<file path="config.mk">
export PLATFORM = ihp-sg13g2
export DESIGN_NAME = ireg_wb
export DESIGN_NICKNAME = d
export VERILOG_FILES = /design/src/rtl/ireg_wb.sv
export SDC_FILE = /design/constraint.sdc
export NUM_CORES = 1
export LEC_CHECK = 0
export BUFFER_PORTS_ARGS = -buffer_cell sg13g2_buf_2
export CAP_MARGIN = 20
export CORE_MARGIN = 20
export CORE_UTILIZATION = 27
export CTS_BUF_LIST = sg13g2_buf_8
export DETAILED_ROUTE_END_ITERATION = 16
export GPL_ROUTABILITY_DRIVEN = 0
export SYNTH_ARGS = -nofsm -noshare
export SYNTH_HDL_FRONTEND = slang
export SYNTH_SLANG_ARGS = --single-unit
</file>
<file path="constraint.sdc">
create_clock -name clk -period 4.6 [get_ports clk]
set_input_delay 0.23 -clock clk [delete_from_list [all_inputs] [get_ports clk]]
set_output_delay 0.23 -clock clk [all_outputs]
set_load 0.02 [all_outputs]
</file>
<file path="src/rtl/ireg_wb.sv">
// ireg_wb - write-side controller for the integer register file.
//
// Purpose:
//   Merges single-cycle execute results and long-latency (load/divide)
//   results onto the register file write port. Execute always wins the
//   port. Long-latency results wait on a ready/valid handshake.
//   Keeps a per-register pending scoreboard for long-latency destinations.
//   Stalls decode on RAW/WAW hazards against pending registers, and when the
//   outstanding limit is reached.
//
// Ports:
//   clk, reset                 clock (rising edge), async active-high reset
//   id_valid/id_rs1/id_rs2     decode instruction and its sources
//   id_rd/id_rd_v/id_long      decode destination, write enable, long-latency flag
//   id_stall                   hold decode, instruction not issued
//   ex_valid/ex_rd/ex_data     execute result (no backpressure)
//   lu_valid/lu_rd/lu_data     long-latency result
//   lu_ready                   long-latency result accepted this cycle
//   rd/rdx_v/rdm_v/rd_data_x   register file write port
//   pending                    scoreboard, bit n = long write to xn outstanding
//
// Optional feature (macro IREG_WB_PERF_EN):
//   Adds the stall_raw_cnt and lu_wait_cnt 32-bit wrapping performance counters.
//   stall_raw_cnt counts cycles in which decode stalls on a RAW hazard.
//   lu_wait_cnt counts cycles in which a long-latency result is blocked.

module ireg_wb #(
    parameter int LONG_MAX = 4,
    parameter int CNT_W    = 4
) (
    input  logic        clk,
    input  logic        reset,
    input  logic        id_valid,
    input  logic [4:0]  id_rs1,
    input  logic [4:0]  id_rs2,
    input  logic [4:0]  id_rd,
    input  logic        id_rd_v,
    input  logic        id_long,
    output logic        id_stall,
    input  logic        ex_valid,
    input  logic [4:0]  ex_rd,
    input  logic [31:0] ex_data,
    input  logic        lu_valid,
    input  logic [4:0]  lu_rd,
    input  logic [31:0] lu_data,
    output logic        lu_ready,
    output logic [4:0]  rd,
    output logic        rdx_v,
    output logic        rdm_v,
    output logic [31:0] rd_data_x,
    output logic [31:0] pending
`ifdef IREG_WB_PERF_EN
    ,
    output logic [31:0] stall_raw_cnt,
    output logic [31:0] lu_wait_cnt
`endif
);

    localparam logic [CNT_W-1:0] CNT_MAX = CNT_W'(LONG_MAX);

    logic [31:0]      pending_q, pending_d;
    logic [CNT_W-1:0] count_q, count_d;

    logic             completion;
    logic             sel_v;
    logic [31:0]      clr_vec;
    logic [31:0]      set_vec;
    logic [31:0]      eff;
    logic             raw_hit;
    logic             waw_hit;
    logic             full_hit;
    logic             issue;
    logic             cnt_inc;
    logic             cnt_dec;

    // Write port arbitration: execute has absolute priority.
    // A completion frees its scoreboard bit in the same cycle, which lets a
    // dependent instruction in decode go ahead. The register file bypass
    // supplies the value that is being written this cycle.
    always_comb begin
        lu_ready   = ~ex_valid;
        completion = lu_valid & ~ex_valid;
        sel_v      = 1'b0;
        rd         = 5'd0;
        rd_data_x  = 32'd0;
        if (ex_valid) begin
            sel_v     = 1'b1;
            rd        = ex_rd;
            rd_data_x = ex_data;
        end else if (lu_valid) begin
            sel_v     = 1'b1;
            rd        = lu_rd;
            rd_data_x = lu_data;
        end
        // x0 completions are still accepted, but they never reach the array.
        rdx_v = sel_v & (rd != 5'd0);
        rdm_v = sel_v & (rd != 5'd0);

        clr_vec = 32'd0;
        if (completion) begin
            clr_vec[lu_rd] = 1'b1;
        end
        eff = pending_q & ~clr_vec;

        raw_hit  = eff[id_rs1] | eff[id_rs2];
        waw_hit  = id_rd_v & eff[id_rd];
        full_hit = id_long & id_rd_v & (count_q == CNT_MAX) & ~completion;
        id_stall = id_valid & (raw_hit | waw_hit | full_hit);

        issue = id_valid & ~id_stall & id_rd_v & id_long & (id_rd != 5'd0);
        set_vec = 32'd0;
        if (issue) begin
            set_vec[id_rd] = 1'b1;
        end
        pending_d    = eff | set_vec;
        pending_d[0] = 1'b0;
    end

    // Outstanding counter.
    // The counter decrements only for completions that retire a real
    // scoreboard entry. Stray completions, such as late results arriving
    // after a reset, therefore cannot push the counter below zero.
    // The counter also never exceeds LONG_MAX.
    always_comb begin
        cnt_dec = completion & pending_q[lu_rd] & (count_q != '0);
        cnt_inc = issue & ((count_q != CNT_MAX) | cnt_dec);
        count_d = count_q;
        if (cnt_inc && !cnt_dec) begin
            count_d = count_q + 1'b1;
        end else if (cnt_dec && !cnt_inc) begin
            count_d = count_q - 1'b1;
        end
    end

    // Scoreboard and counter state.
    always_ff @(posedge clk or posedge reset) begin
        if (reset) begin
            pending_q <= 32'd0;
            count_q   <= '0;
        end else begin
            pending_q <= pending_d;
            count_q   <= count_d;
        end
    end

    assign pending = pending_q;

`ifdef IREG_WB_PERF_EN
    logic [31:0] stall_raw_cnt_q, stall_raw_cnt_d;
    logic [31:0] lu_wait_cnt_q, lu_wait_cnt_d;

    // Performance counters wrap naturally at 2^32.
    always_comb begin
        stall_raw_cnt_d = stall_raw_cnt_q;
        lu_wait_cnt_d   = lu_wait_cnt_q;
        if (id_valid && raw_hit) begin
            stall_raw_cnt_d = stall_raw_cnt_q + 32'd1;
        end
        if (lu_valid && !lu_ready) begin
            lu_wait_cnt_d = lu_wait_cnt_q + 32'd1;
        end
    end

    always_ff @(posedge clk or posedge reset) begin
        if (reset) begin
            stall_raw_cnt_q <= 32'd0;
            lu_wait_cnt_q   <= 32'd0;
        end else begin
            stall_raw_cnt_q <= stall_raw_cnt_d;
            lu_wait_cnt_q   <= lu_wait_cnt_d;
        end
    end

    assign stall_raw_cnt = stall_raw_cnt_q;
    assign lu_wait_cnt   = lu_wait_cnt_q;
`endif

endmodule
</file>
==> results of run 1 <==
[metal layers]
metal   track usage [%]  vias up  part of all wire, %
Metal1                -     2395                    -
Metal2             17.7     2296                   42
Metal3             13.8      268                   50
Metal4            0.267       22                  6.6
Metal5            0.194        -                 0.86
[final cells by class]
cell class / count / area [µm²] / area share (%)
multi-input combinational: 409 / 4290 / 50.8
timing repair buffer: 213 / 1850 / 21.9
sequential: 35 / 1710 / 20.3
inverter: 63 / 343 / 4.06
clock buffer: 9 / 212 / 2.52
clock inverter: 5 / 27.2 / 0.323
tie: 1 / 7.26 / 0.0860
[logic make-up after synthesis]
| logic type | count (synthesis) | share of synthesized area (%) |
|---|---|---|
| multiplexers | 11 | 5.18 |
| AO/OA/AOI/OAI | 124 | 18.7 |
| buffers and inverters | 115 | 13.4 |
| flip-flops | 35 | 24.7 |
| other | 1 | 0.105 |
| XOR/XNOR | 2 | 0.419 |
| AND/OR/NAND/NOR | 272 | 37.5 |
[layout by cell type (no fill, tap or decap), types with 2 or more instances in the layout]
cell type / synthesis / routed
and4_1: 2 / 2
o21ai_1: 42 / 42
nor2_2: 3 / 3
a22oi_1: 46 / 46
nand3_1: 45 / 45
and3_1: 4 / 4
nand4_1: 49 / 49
or3_1: 8 / 8
nor2b_1: 21 / 21
nand2_1: 44 / 44
buf_8: 7 / 9
buf_2: 2 / 167
mux4_1: 8 / 8
and3_2: 2 / 2
a21oi_1: 20 / 20
dfrbpq_1: 35 / 35
a221oi_1: 16 / 16
inv_1: 63 / 68
nor2_1: 21 / 21
nand3b_1: 8 / 8
nand2b_1: 12 / 12
buf_1: 39 / 46
nand2_2: 4 / 4
or2_1: 4 / 4
and2_1: 22 / 22
nor2b_2: 3 / 3
nor4_1: 4 / 4
or4_1: 4 / 4
mux2_1: 3 / 3
nor3_1: 10 / 10
[worst paths after layout]
kind,startpoint,to,slack [ns]
setup reg to reg,pending[9]$_DFF_PP0_,pending[7]$_DFF_PP0_,2.59
hold / removal,pending[26]$_DFF_PP0_,pending[26]$_DFF_PP0_,0.34
setup / recovery,lu_valid,pending[7]$_DFF_PP0_,1.76
max in group asynchronous,reset,pending[10]$_DFF_PP0_,3.29
hold reg to reg,pending[26]$_DFF_PP0_,pending[26]$_DFF_PP0_,0.34
min in group asynchronous,reset,count_q[1]$_DFFE_PP0P_,0.36
[power by group]
group          internal (mW)  switching, mW  total (mW)
clock network          0.147         0.0973       0.245
registers              0.449         0.0299       0.479
logic                  0.106          0.147       0.254
total                  0.702          0.274       0.978
[cell usage after synthesis]
cell type  number  area (µm²)
or3_1           8         102
nand3b_1        8         102
nor4_1          4        43.5
nor2_2          3        32.7
or4_1           4        58.1
a22oi_1        46         499
o21ai_1        42         381
nand2b_1       12         109
nor2_1         21         152
nand4_1        49         533
or2_1           4        36.3
buf_8           7         165
nor3_1         10        90.7
nor2b_2         3        38.1
buf_2           2        18.1
nand2_2         4        43.5
mux2_1          3        54.4
nor2b_1        21         191
buf_1          39         283
and4_1          2        29.0
inv_1          63         343
and3_1          4        50.8
mux4_1          8         305
dfrbpq_1       35        1710
tielo           1        7.26
buf_4           2        29.0
xnor2_1         1        14.5
and3_2          2        25.4
nand2_1        44         319
and2_1         22         200
buf_16          2        90.7
nor3_2          1        16.3
nand3_1        45         408
xor2_1          1        14.5
a221oi_1       16         232
nor4_2          1        21.8
a21oi_1        20         181
[flip-flops by register name, indices dropped and copies added (netlist names)]
name / cells
pending: 31
count_q: 4
[worst reg2reg max path: stages, from the launching register on]
cell	delay (ns)
dfrbpq_1	0.22
and2_1	0.10
a221oi_1	0.16
nor4_1	0.09
a221oi_1	0.14
nand4_1	0.21
nor4_2	0.29
buf_1	0.20
buf_1	0.16
nand2_2	0.19
o21ai_1	0.12
[through the flow]
stage	hold WS [ns]	instance area [µm²]	instances	utilization (%)	setup slack [ns]
final	0.339	8440	735	34.1	1.76
after global routing	0.355	8440	735	34.1	1.56
after CTS	0.344	8440	735	34.1	1.86
after detailed placement	0.330	8200	721	33.1	1.68
after global placement	0.337	8200	721	33.1	1.74
after floorplan	0.348	6940	560	-	2.57
==> impl_metrics.csv, run 1 <==
group,metric,value,unit
status,run_status,"finished, final reports clean",
detailed_routing,drcViolationCount,0,
power,vdd_ir_drop_max,1.75,mV
detailed_routing,wl_metal2,10.4,mm
min_path,hp-class,"flip-flop to flip-flop",
clock_tree,cts-resized-gates,0,
global_route,grt_pass1_wl,35.4,mm
clock_tree,clk_path_buf_depth,2,
setup_path,crit_path_top_delay_cell,"nand4_1",
setup_path,critical_path_arrival,2.88,ns
setup_path,crit_required,4.64,ns
setup_path,worstSetupPathType,"input port to flip-flop",
synthesis,syn_inst,560,
power,powerDensity,116,nW/µm²
detailed_routing,num_vias,4981,
power,p_leak,1040,nW
detailed_routing,vias_per_cell,6.78,
floorplanning,initial_core_util,28.0,%
floorplanning,die_area,40100,µm²
clock_tree,path_clk_slew,0.03,ns
global_route,grt_max_degree,9,
sta,fin_skew,0.00687,ns
sta,drv_slew,0,
setup_path,crit_family,"simple AND/OR/NAND/NOR gates",
clock_tree,htree_num_levels,3,
detailed_routing,drt-initial-drc-count,292,
setup_path,critical_path_depth,15,
global_route,antenna_found_initial,0,
min_path,whs_path_depth,2,
floorplanning,nWellTaps,0,
finish,drive_gt1_share,25.9,%
floorplanning,boundaryPins,169,
synthesis,yosysWarnings,1,
placement,dpl.hpwl,20.7,mm
detailed_routing,wl_metal4,1.65,mm
sta,slew_headroom,84.2,%
detailed_routing,firstDrtPassIters,5,
setup_path,cpMostUsedCell,"buf_1",
clock_tree,postCtsHoldBufs,0,
synthesis,syn_area_per_cell,12.4,µm²
sta,finalCritPeriodShare,61.8,%
detailed_routing,drtAntennaViolNets,0,
synthesis,netlist_area,6940,µm²
detailed_routing,wl,24.9,mm
clock_tree,cts_setup_buffers,0,
global_route,grt_pass1_vias,4768,
finish,layout.nets,828,
clock_tree,cts_sinks,35,
synthesis,syn_nets,656,
setup_path,cp-end-kind,"flip-flop",
global_route,grt-ovfl-total,0,
sta,rsz0062_at_grt,"false",
sta,finalHoldViolCount,0,
finish,fillers,1714,
floorplanning,die_w,200,µm
global_route,grtUsageTotal,7.92,%
finish,diodes,0,
synthesis,ys_seq_elements,35,
clock_tree,clockRootBuffer,"buf_8",
clock_tree,numCtsBuffers,9,
clock_tree,cts_tree,"built",
clock_tree,clock_latency,0.18,ns
sta,min_period,2.84,ns
floorplanning,die_h,200,µm
synthesis,synth_cell_types,37,
synthesis,ys_seq_area_share,24.7,%
detailed_routing,wl_per_cell,33.8,µm
setup_path,cp_slowest_stage_delay,0.29,ns
job,cap_violations,0,
setup_path,r2r_cells,10,
sta,max_freq,0.352,GHz
finish,syn_to_final_growth,21.7,%
sta,final.setup.tns,0,ns
detailed_routing,wl_metal3,12.5,mm
power,finalPower,0.978,mW
placement,numPortBuffers,167,
floorplanning,core_area,24800,µm²
sta,tightest_slew,0.395,ns
floorplanning,num_rows,41,
setup_path,worstSetupStartpointType,"input port",
setup_path,cp_num_buf_inv,6,
sta,finalSetupViolations,0,
sta,drv_fanout,0,
setup_path,critPathMaxFanout,8,
setup_path,worstPathCellList,"buf_2 -> nor2b_2 -> buf_1 -> buf_1 -> buf_1 -> nand4_1 -> a221oi_1 -> o21ai_1 -> nand4_1 -> nand4_1 -> nor4_2 -> buf_1 -> buf_1 -> nand2_2 -> o21ai_1",
Note: power is estimated with default switching activity, not from simulation.
==> run 2, diff against run 1 <==
- clock period: 4.6 -> 2.7 ns (I/O delays scaled with it)
==> impl_metrics.csv, run 2 (same netlist as run 1, synthesis figures left out) <==
group,metric,value,unit
clock_tree,clk_path_buf_depth,2,
clock_tree,cts_tree,"built",
status,run_status,"finished, final reports clean",
setup_path,worstSetupPathType,"input port to flip-flop",
finish,layout.nets,831,
finish,drive_gt1_share,26.0,%
detailed_routing,num_vias,5058,
setup_path,crit_path_top_delay_cell,"nor2b_1",
finish,fin_cells,738,
sta,finalHoldViolCount,0,
setup_path,cp_slowest_stage_delay,0.32,ns
floorplanning,die_w,200,µm
clock_tree,htree_num_levels,3,
global_route,grt_max_degree,9,
global_route,grtUsageTotal,7.89,%
floorplanning,die_h,200,µm
setup_path,r2r-start,"pending[11]$_DFF_PP0_",
detailed_routing,wl_per_cell,33.5,µm
finish,fillers,1688,
clock_tree,cts_setup_buffers,0,
sta,setup_ws,0.266,ns
floorplanning,nWellTaps,0,
floorplanning,die_area,40100,µm²
sta,rsz0062_at_grt,"false",
sta,drv_fanout,0,
sta,min_period,2.43,ns
finish,diodes,0,
placement,numPortBuffers,167,
global_route,grt-ovfl-total,0,
floorplanning,core_area,24800,µm²
clock_tree,cts-resized-gates,0,
setup_path,cp-end-kind,"flip-flop",
clock_tree,clock_latency,0.18,ns
detailed_routing,wl,24.7,mm
placement,dpl.hpwl,20.5,mm
clock_tree,numCtsBuffers,9,
sta,slew_headroom,83.5,%
placement,place_inst,724,
setup_path,critical_path_arrival,2.49,ns
setup_path,worstSetupStartpointType,"input port",
setup_path,worstPathCellList,"buf_2 -> nor2b_1 -> buf_1 -> nand4_1 -> a221oi_1 -> o21ai_1 -> nand4_1 -> nand4_1 -> nor4_2 -> buf_1 -> nand3_1 -> mux2_1 -> and2_1",
clock_tree,path_clk_slew,0.03,ns
placement,post-place-ws,0.171,ns
detailed_routing,drtAntennaViolNets,0,
placement,place_area,8220,µm²
finish,final_cell_area,8460,µm²
power,p_leak,1050,nW
detailed_routing,drcViolationCount,0,
finish,largest_reg_flops,31,
finish,final_cell_mix,"buf_2 (169), inv_1 (68), nand4_1 (49)",
clock_tree,cts_sinks,35,
global_route,grt_pass1_vias,4736,
global_route,antenna_found_initial,0,
clock_tree,clockRootBuffer,"buf_8",
sta,max_freq,0.411,GHz
finish,final_common_cell,"buf_2",
setup_path,critPathMaxFanout,8,
sta,final.setup.tns,0,ns
sta,drv_slew,0,
floorplanning,initial_core_util,28.0,%
sta,finalSetupViolations,0,
sta,fin_skew,0.00400,ns
clock_tree,postCtsHoldBufs,0,
min_path,hp-class,"input port to async pin",
setup_path,crit_required,2.76,ns
floorplanning,num_rows,41,
setup_path,reg2reg_slack,0.78,ns
power,vdd_ir_drop_max,1.70,mV
setup_path,r2r_cells,10,
job,cap_violations,0,
finish,syn_to_final_growth,22.0,%
detailed_routing,vias_per_cell,6.85,
detailed_routing,drt-initial-drc-count,447,
sta,tightest_slew,0.414,ns
setup_path,cpMostUsedCell,"nand4_1",
power,powerDensity,196,nW/µm²
detailed_routing,firstDrtPassIters,4,
global_route,grt_pass1_wl,35.0,mm
sta,finalCritPeriodShare,90.2,%
setup_path,reg2reg_to,"count_q[3]$_DFFE_PP0P_",
floorplanning,boundaryPins,169,
[run 2: per-layer routing]
| metal | vias up | global-route usage (%) | routed length (µm) |
|---|---|---|---|
| Metal5 | - | 0 | 99 |
| Metal2 | 2365 | 18.1 | 10100 |
| Metal1 | 2400 | - | - |
| Metal4 | 14 | 0.345 | 2040 |
| Metal3 | 279 | 13.6 | 12500 |
[run 2: how the worst max path moves through the flow]
| stage | startpoint | slack, ns | end | depth (start not counted) |
|---|---|---|---|---|
| 6_report | lu_rd[2] | 0.27 | count_q[3]$_DFFE_PP0P_ | 13 |
| 3_5_place_dp | lu_valid | 0.17 | count_q[3]$_DFFE_PP0P_ | 14 |
| 3_3_place_gp | lu_valid | 0.21 | count_q[3]$_DFFE_PP0P_ | 14 |
| 2_1_floorplan | lu_rd[4] | 0.77 | count_q[2]$_DFFE_PP0P_ | 13 |
| 5_1_grt | lu_valid | 0.09 | count_q[3]$_DFFE_PP0P_ | 14 |
| 4_1_cts | lu_valid | 0.36 | count_q[3]$_DFFE_PP0P_ | 14 |
[run 2: per-stage QoR]
step                hold WS, ns  util [%]  power (mW)
global placement          0.336      33.2        1.25
detailed placement        0.333      33.2        1.25
floorplan                 0.346         -        1.08
global route              0.222      34.2        1.73
CTS                       0.209      34.2        1.66
finish                    0.213      34.2        1.66
[run 2: area by class of cell]
class	count	area, µm²	area share (%)
multi-input combinational	409	4290	50.6
tie	1	7.26	0.0857
sequential	35	1710	20.3
timing repair buffer	216	1870	22.1
inverter	63	343	4.05
clock buffer	9	212	2.51
clock inverter	5	27.2	0.322
[run 2: power breakdown]
part           internal (mW)  switching (mW)
clock network          0.250           0.161
logic                  0.182           0.248
registers              0.765          0.0498
total                   1.20           0.459
[run 2: worst max-delay path: cells and delay by family]
kind	cells	cell delay, ns
AOI/OAI and AO/OA	2	0.36
buffers and inverters	3	0.49
muxes	1	0.17
and+or+nand+nor	7	1.32
==> run 3, diff against run 2 <==
- CELL_PAD_IN_SITES_DETAIL_PLACEMENT: unset -> 1
- CELL_PAD_IN_SITES_GLOBAL_PLACEMENT: unset -> 2
- PLACE_DENSITY_LB_ADDON: unset -> 0.1
==> impl_metrics.csv, run 3 (same netlist as run 1, synthesis figures left out) <==
group,metric,value,unit
status,run_status,"finished, final reports clean",
min_path,hp-class,"input port to async pin",
floorplanning,num_rows,41,
setup_path,reg2reg_to,"count_q[2]$_DFFE_PP0P_",
floorplanning,die_w,200,µm
setup_path,worstSetupStartpointType,"input port",
setup_path,critical_path_arrival,2.46,ns
detailed_routing,firstDrtPassIters,5,
sta,drv_fanout,0,
finish,final_common_cell,"buf_2",
clock_tree,cts_setup_buffers,0,
clock_tree,clk_path_buf_depth,2,
sta,drv_slew,0,
floorplanning,core_area,24800,µm²
job,cap_violations,0,
setup_path,cp_slowest_stage_delay,0.35,ns
floorplanning,die_area,40100,µm²
setup_path,critPathMaxFanout,8,
sta,finalCritPeriodShare,88.7,%
sta,finalHoldViolCount,0,
clock_tree,cts_sinks,35,
setup_path,crit_family,"simple AND/OR/NAND/NOR gates",
detailed_routing,drtAntennaViolNets,0,
detailed_routing,num_vias,5004,
placement,dpl.hpwl,24.0,mm
setup_path,cp_num_buf_inv,5,
finish,postLayoutCoreUtil,34.5,%
clock_tree,numCtsBuffers,9,
detailed_routing,wl,28.1,mm
sta,finalSetupViolations,0,
finish,layout.nets,843,
finish,final_cell_mix,"buf_2 (170), inv_1 (68), buf_1 (58)",
setup_path,reg2reg_slack,0.80,ns
sta,fin_skew,0.00641,ns
detailed_routing,drt-initial-drc-count,257,
finish,syn_to_final_growth,23.3,%
sta,tightest_slew,0.382,ns
global_route,grt_pass1_wl,40.0,mm
power,vdd_ir_drop_max,3.70,mV
placement,numPortBuffers,167,
clock_tree,cts_tree,"built",
setup_path,r2r-start,"pending[25]$_DFF_PP0_",
clock_tree,postCtsHoldBufs,0,
clock_tree,path_clk_slew,0.03,ns
setup_path,r2r_cells,10,
floorplanning,die_h,200,µm
sta,rsz0062_at_grt,"false",
detailed_routing,vias_per_cell,6.67,
clock_tree,htree_num_levels,3,
clock_tree,cts-resized-gates,0,
setup_path,crit_required,2.76,ns
setup_path,worstPathCellList,"buf_2 -> nor2b_2 -> buf_2 -> buf_1 -> nand4_1 -> a221oi_1 -> nor4_1 -> nand4_1 -> nand4_1 -> nor4_2 -> buf_1 -> buf_1 -> and3_1 -> nor3_1 -> or3_1",
power,p_leak,972,nW
finish,diodes,0,
sta,slew_headroom,84.8,%
sta,min_period,2.39,ns
clock_tree,clock_latency,0.18,ns
global_route,grt_pass1_vias,5073,
detailed_routing,wl_per_cell,37.4,µm
placement,post-place-ws,0.130,ns
sta,setup_ws,0.306,ns
sta,final.setup.tns,0,ns
finish,largest_reg_flops,31,
power,finalPower,1.68,mW
setup_path,crit_path_top_delay_cell,"nand4_1",
floorplanning,initial_core_util,28.0,%
floorplanning,nWellTaps,0,
global_route,grt_max_degree,9,
detailed_routing,drcViolationCount,0,
global_route,antenna_found_initial,0,
finish,drive_gt1_share,25.7,%
global_route,grt-ovfl-total,0,
power,powerDensity,196,nW/µm²
setup_path,worstSetupPathType,"input port to flip-flop",
clock_tree,clockRootBuffer,"buf_8",
sta,max_freq,0.418,GHz
setup_path,cp-end-kind,"flip-flop",
floorplanning,boundaryPins,169,
global_route,grtUsageTotal,9.08,%
## run 3: metrics by stage
| step | hold slack [ns] | instances | cell area [µm²] |
|---|---|---|---|
| after floorplan | 0.346 | 560 | 6940 |
| after global placement | 0.340 | 736 | 8310 |
| after detailed placement | 0.342 | 736 | 8310 |
| after CTS | 0.257 | 750 | 8550 |
| after global routing | 0.263 | 750 | 8550 |
| final | 0.275 | 750 | 8550 |
## run 3: worst max path at each step
stage                         from                     end  slack (ns)  depth (start not counted)
after global placement    lu_valid  count_q[2]$_DFFE_PP0P_        0.16                         15
after global routing      lu_valid  count_q[2]$_DFFE_PP0P_        0.09                         15
after floorplan           lu_rd[4]  count_q[2]$_DFFE_PP0P_        0.77                         13
after detailed placement  lu_valid  count_q[2]$_DFFE_PP0P_        0.13                         15
after CTS                 lu_valid  count_q[2]$_DFFE_PP0P_        0.32                         15
final                     lu_valid  count_q[2]$_DFFE_PP0P_        0.31                         15
## run 3: cell type report
cell class / count / area [µm²]
Tie cell: 1 / 7.26
Clock inverter: 5 / 27.2
Sequential cell: 35 / 1710
Timing Repair Buffer: 228 / 1960
Multi-Input combinational cell: 409 / 4290
Inverter: 63 / 343
Clock buffer: 9 / 212
Fill cell: 1948 / 16200
## run 3: per-layer routing
metal,vias to the layer above,wire [µm],global-route usage (%)
Metal1,2428,-,-
Metal2,2419,13500,21.9
Metal3,154,13300,15.0
Metal4,3,1210,0.212
Metal5,-,30,0
## run 3: power breakdown
part | internal, mW | switching (mW)
Clock | 0.250 | 0.173
Sequential | 0.765 | 0.0529
Combinational | 0.183 | 0.251
Total | 1.20 | 0.477
## run 3: worst register-to-register path, delay by kind of cell, from the launching register on
| kind | cells | stage delay (ns) |
|---|---|---|
| DFF | 1 | 0.22 |
| and+or+nand+nor | 6 | 0.86 |
| muxes | 1 | 0.22 |
| AOI/OAI and AO/OA | 1 | 0.14 |
| buffers and inverters | 2 | 0.36 |
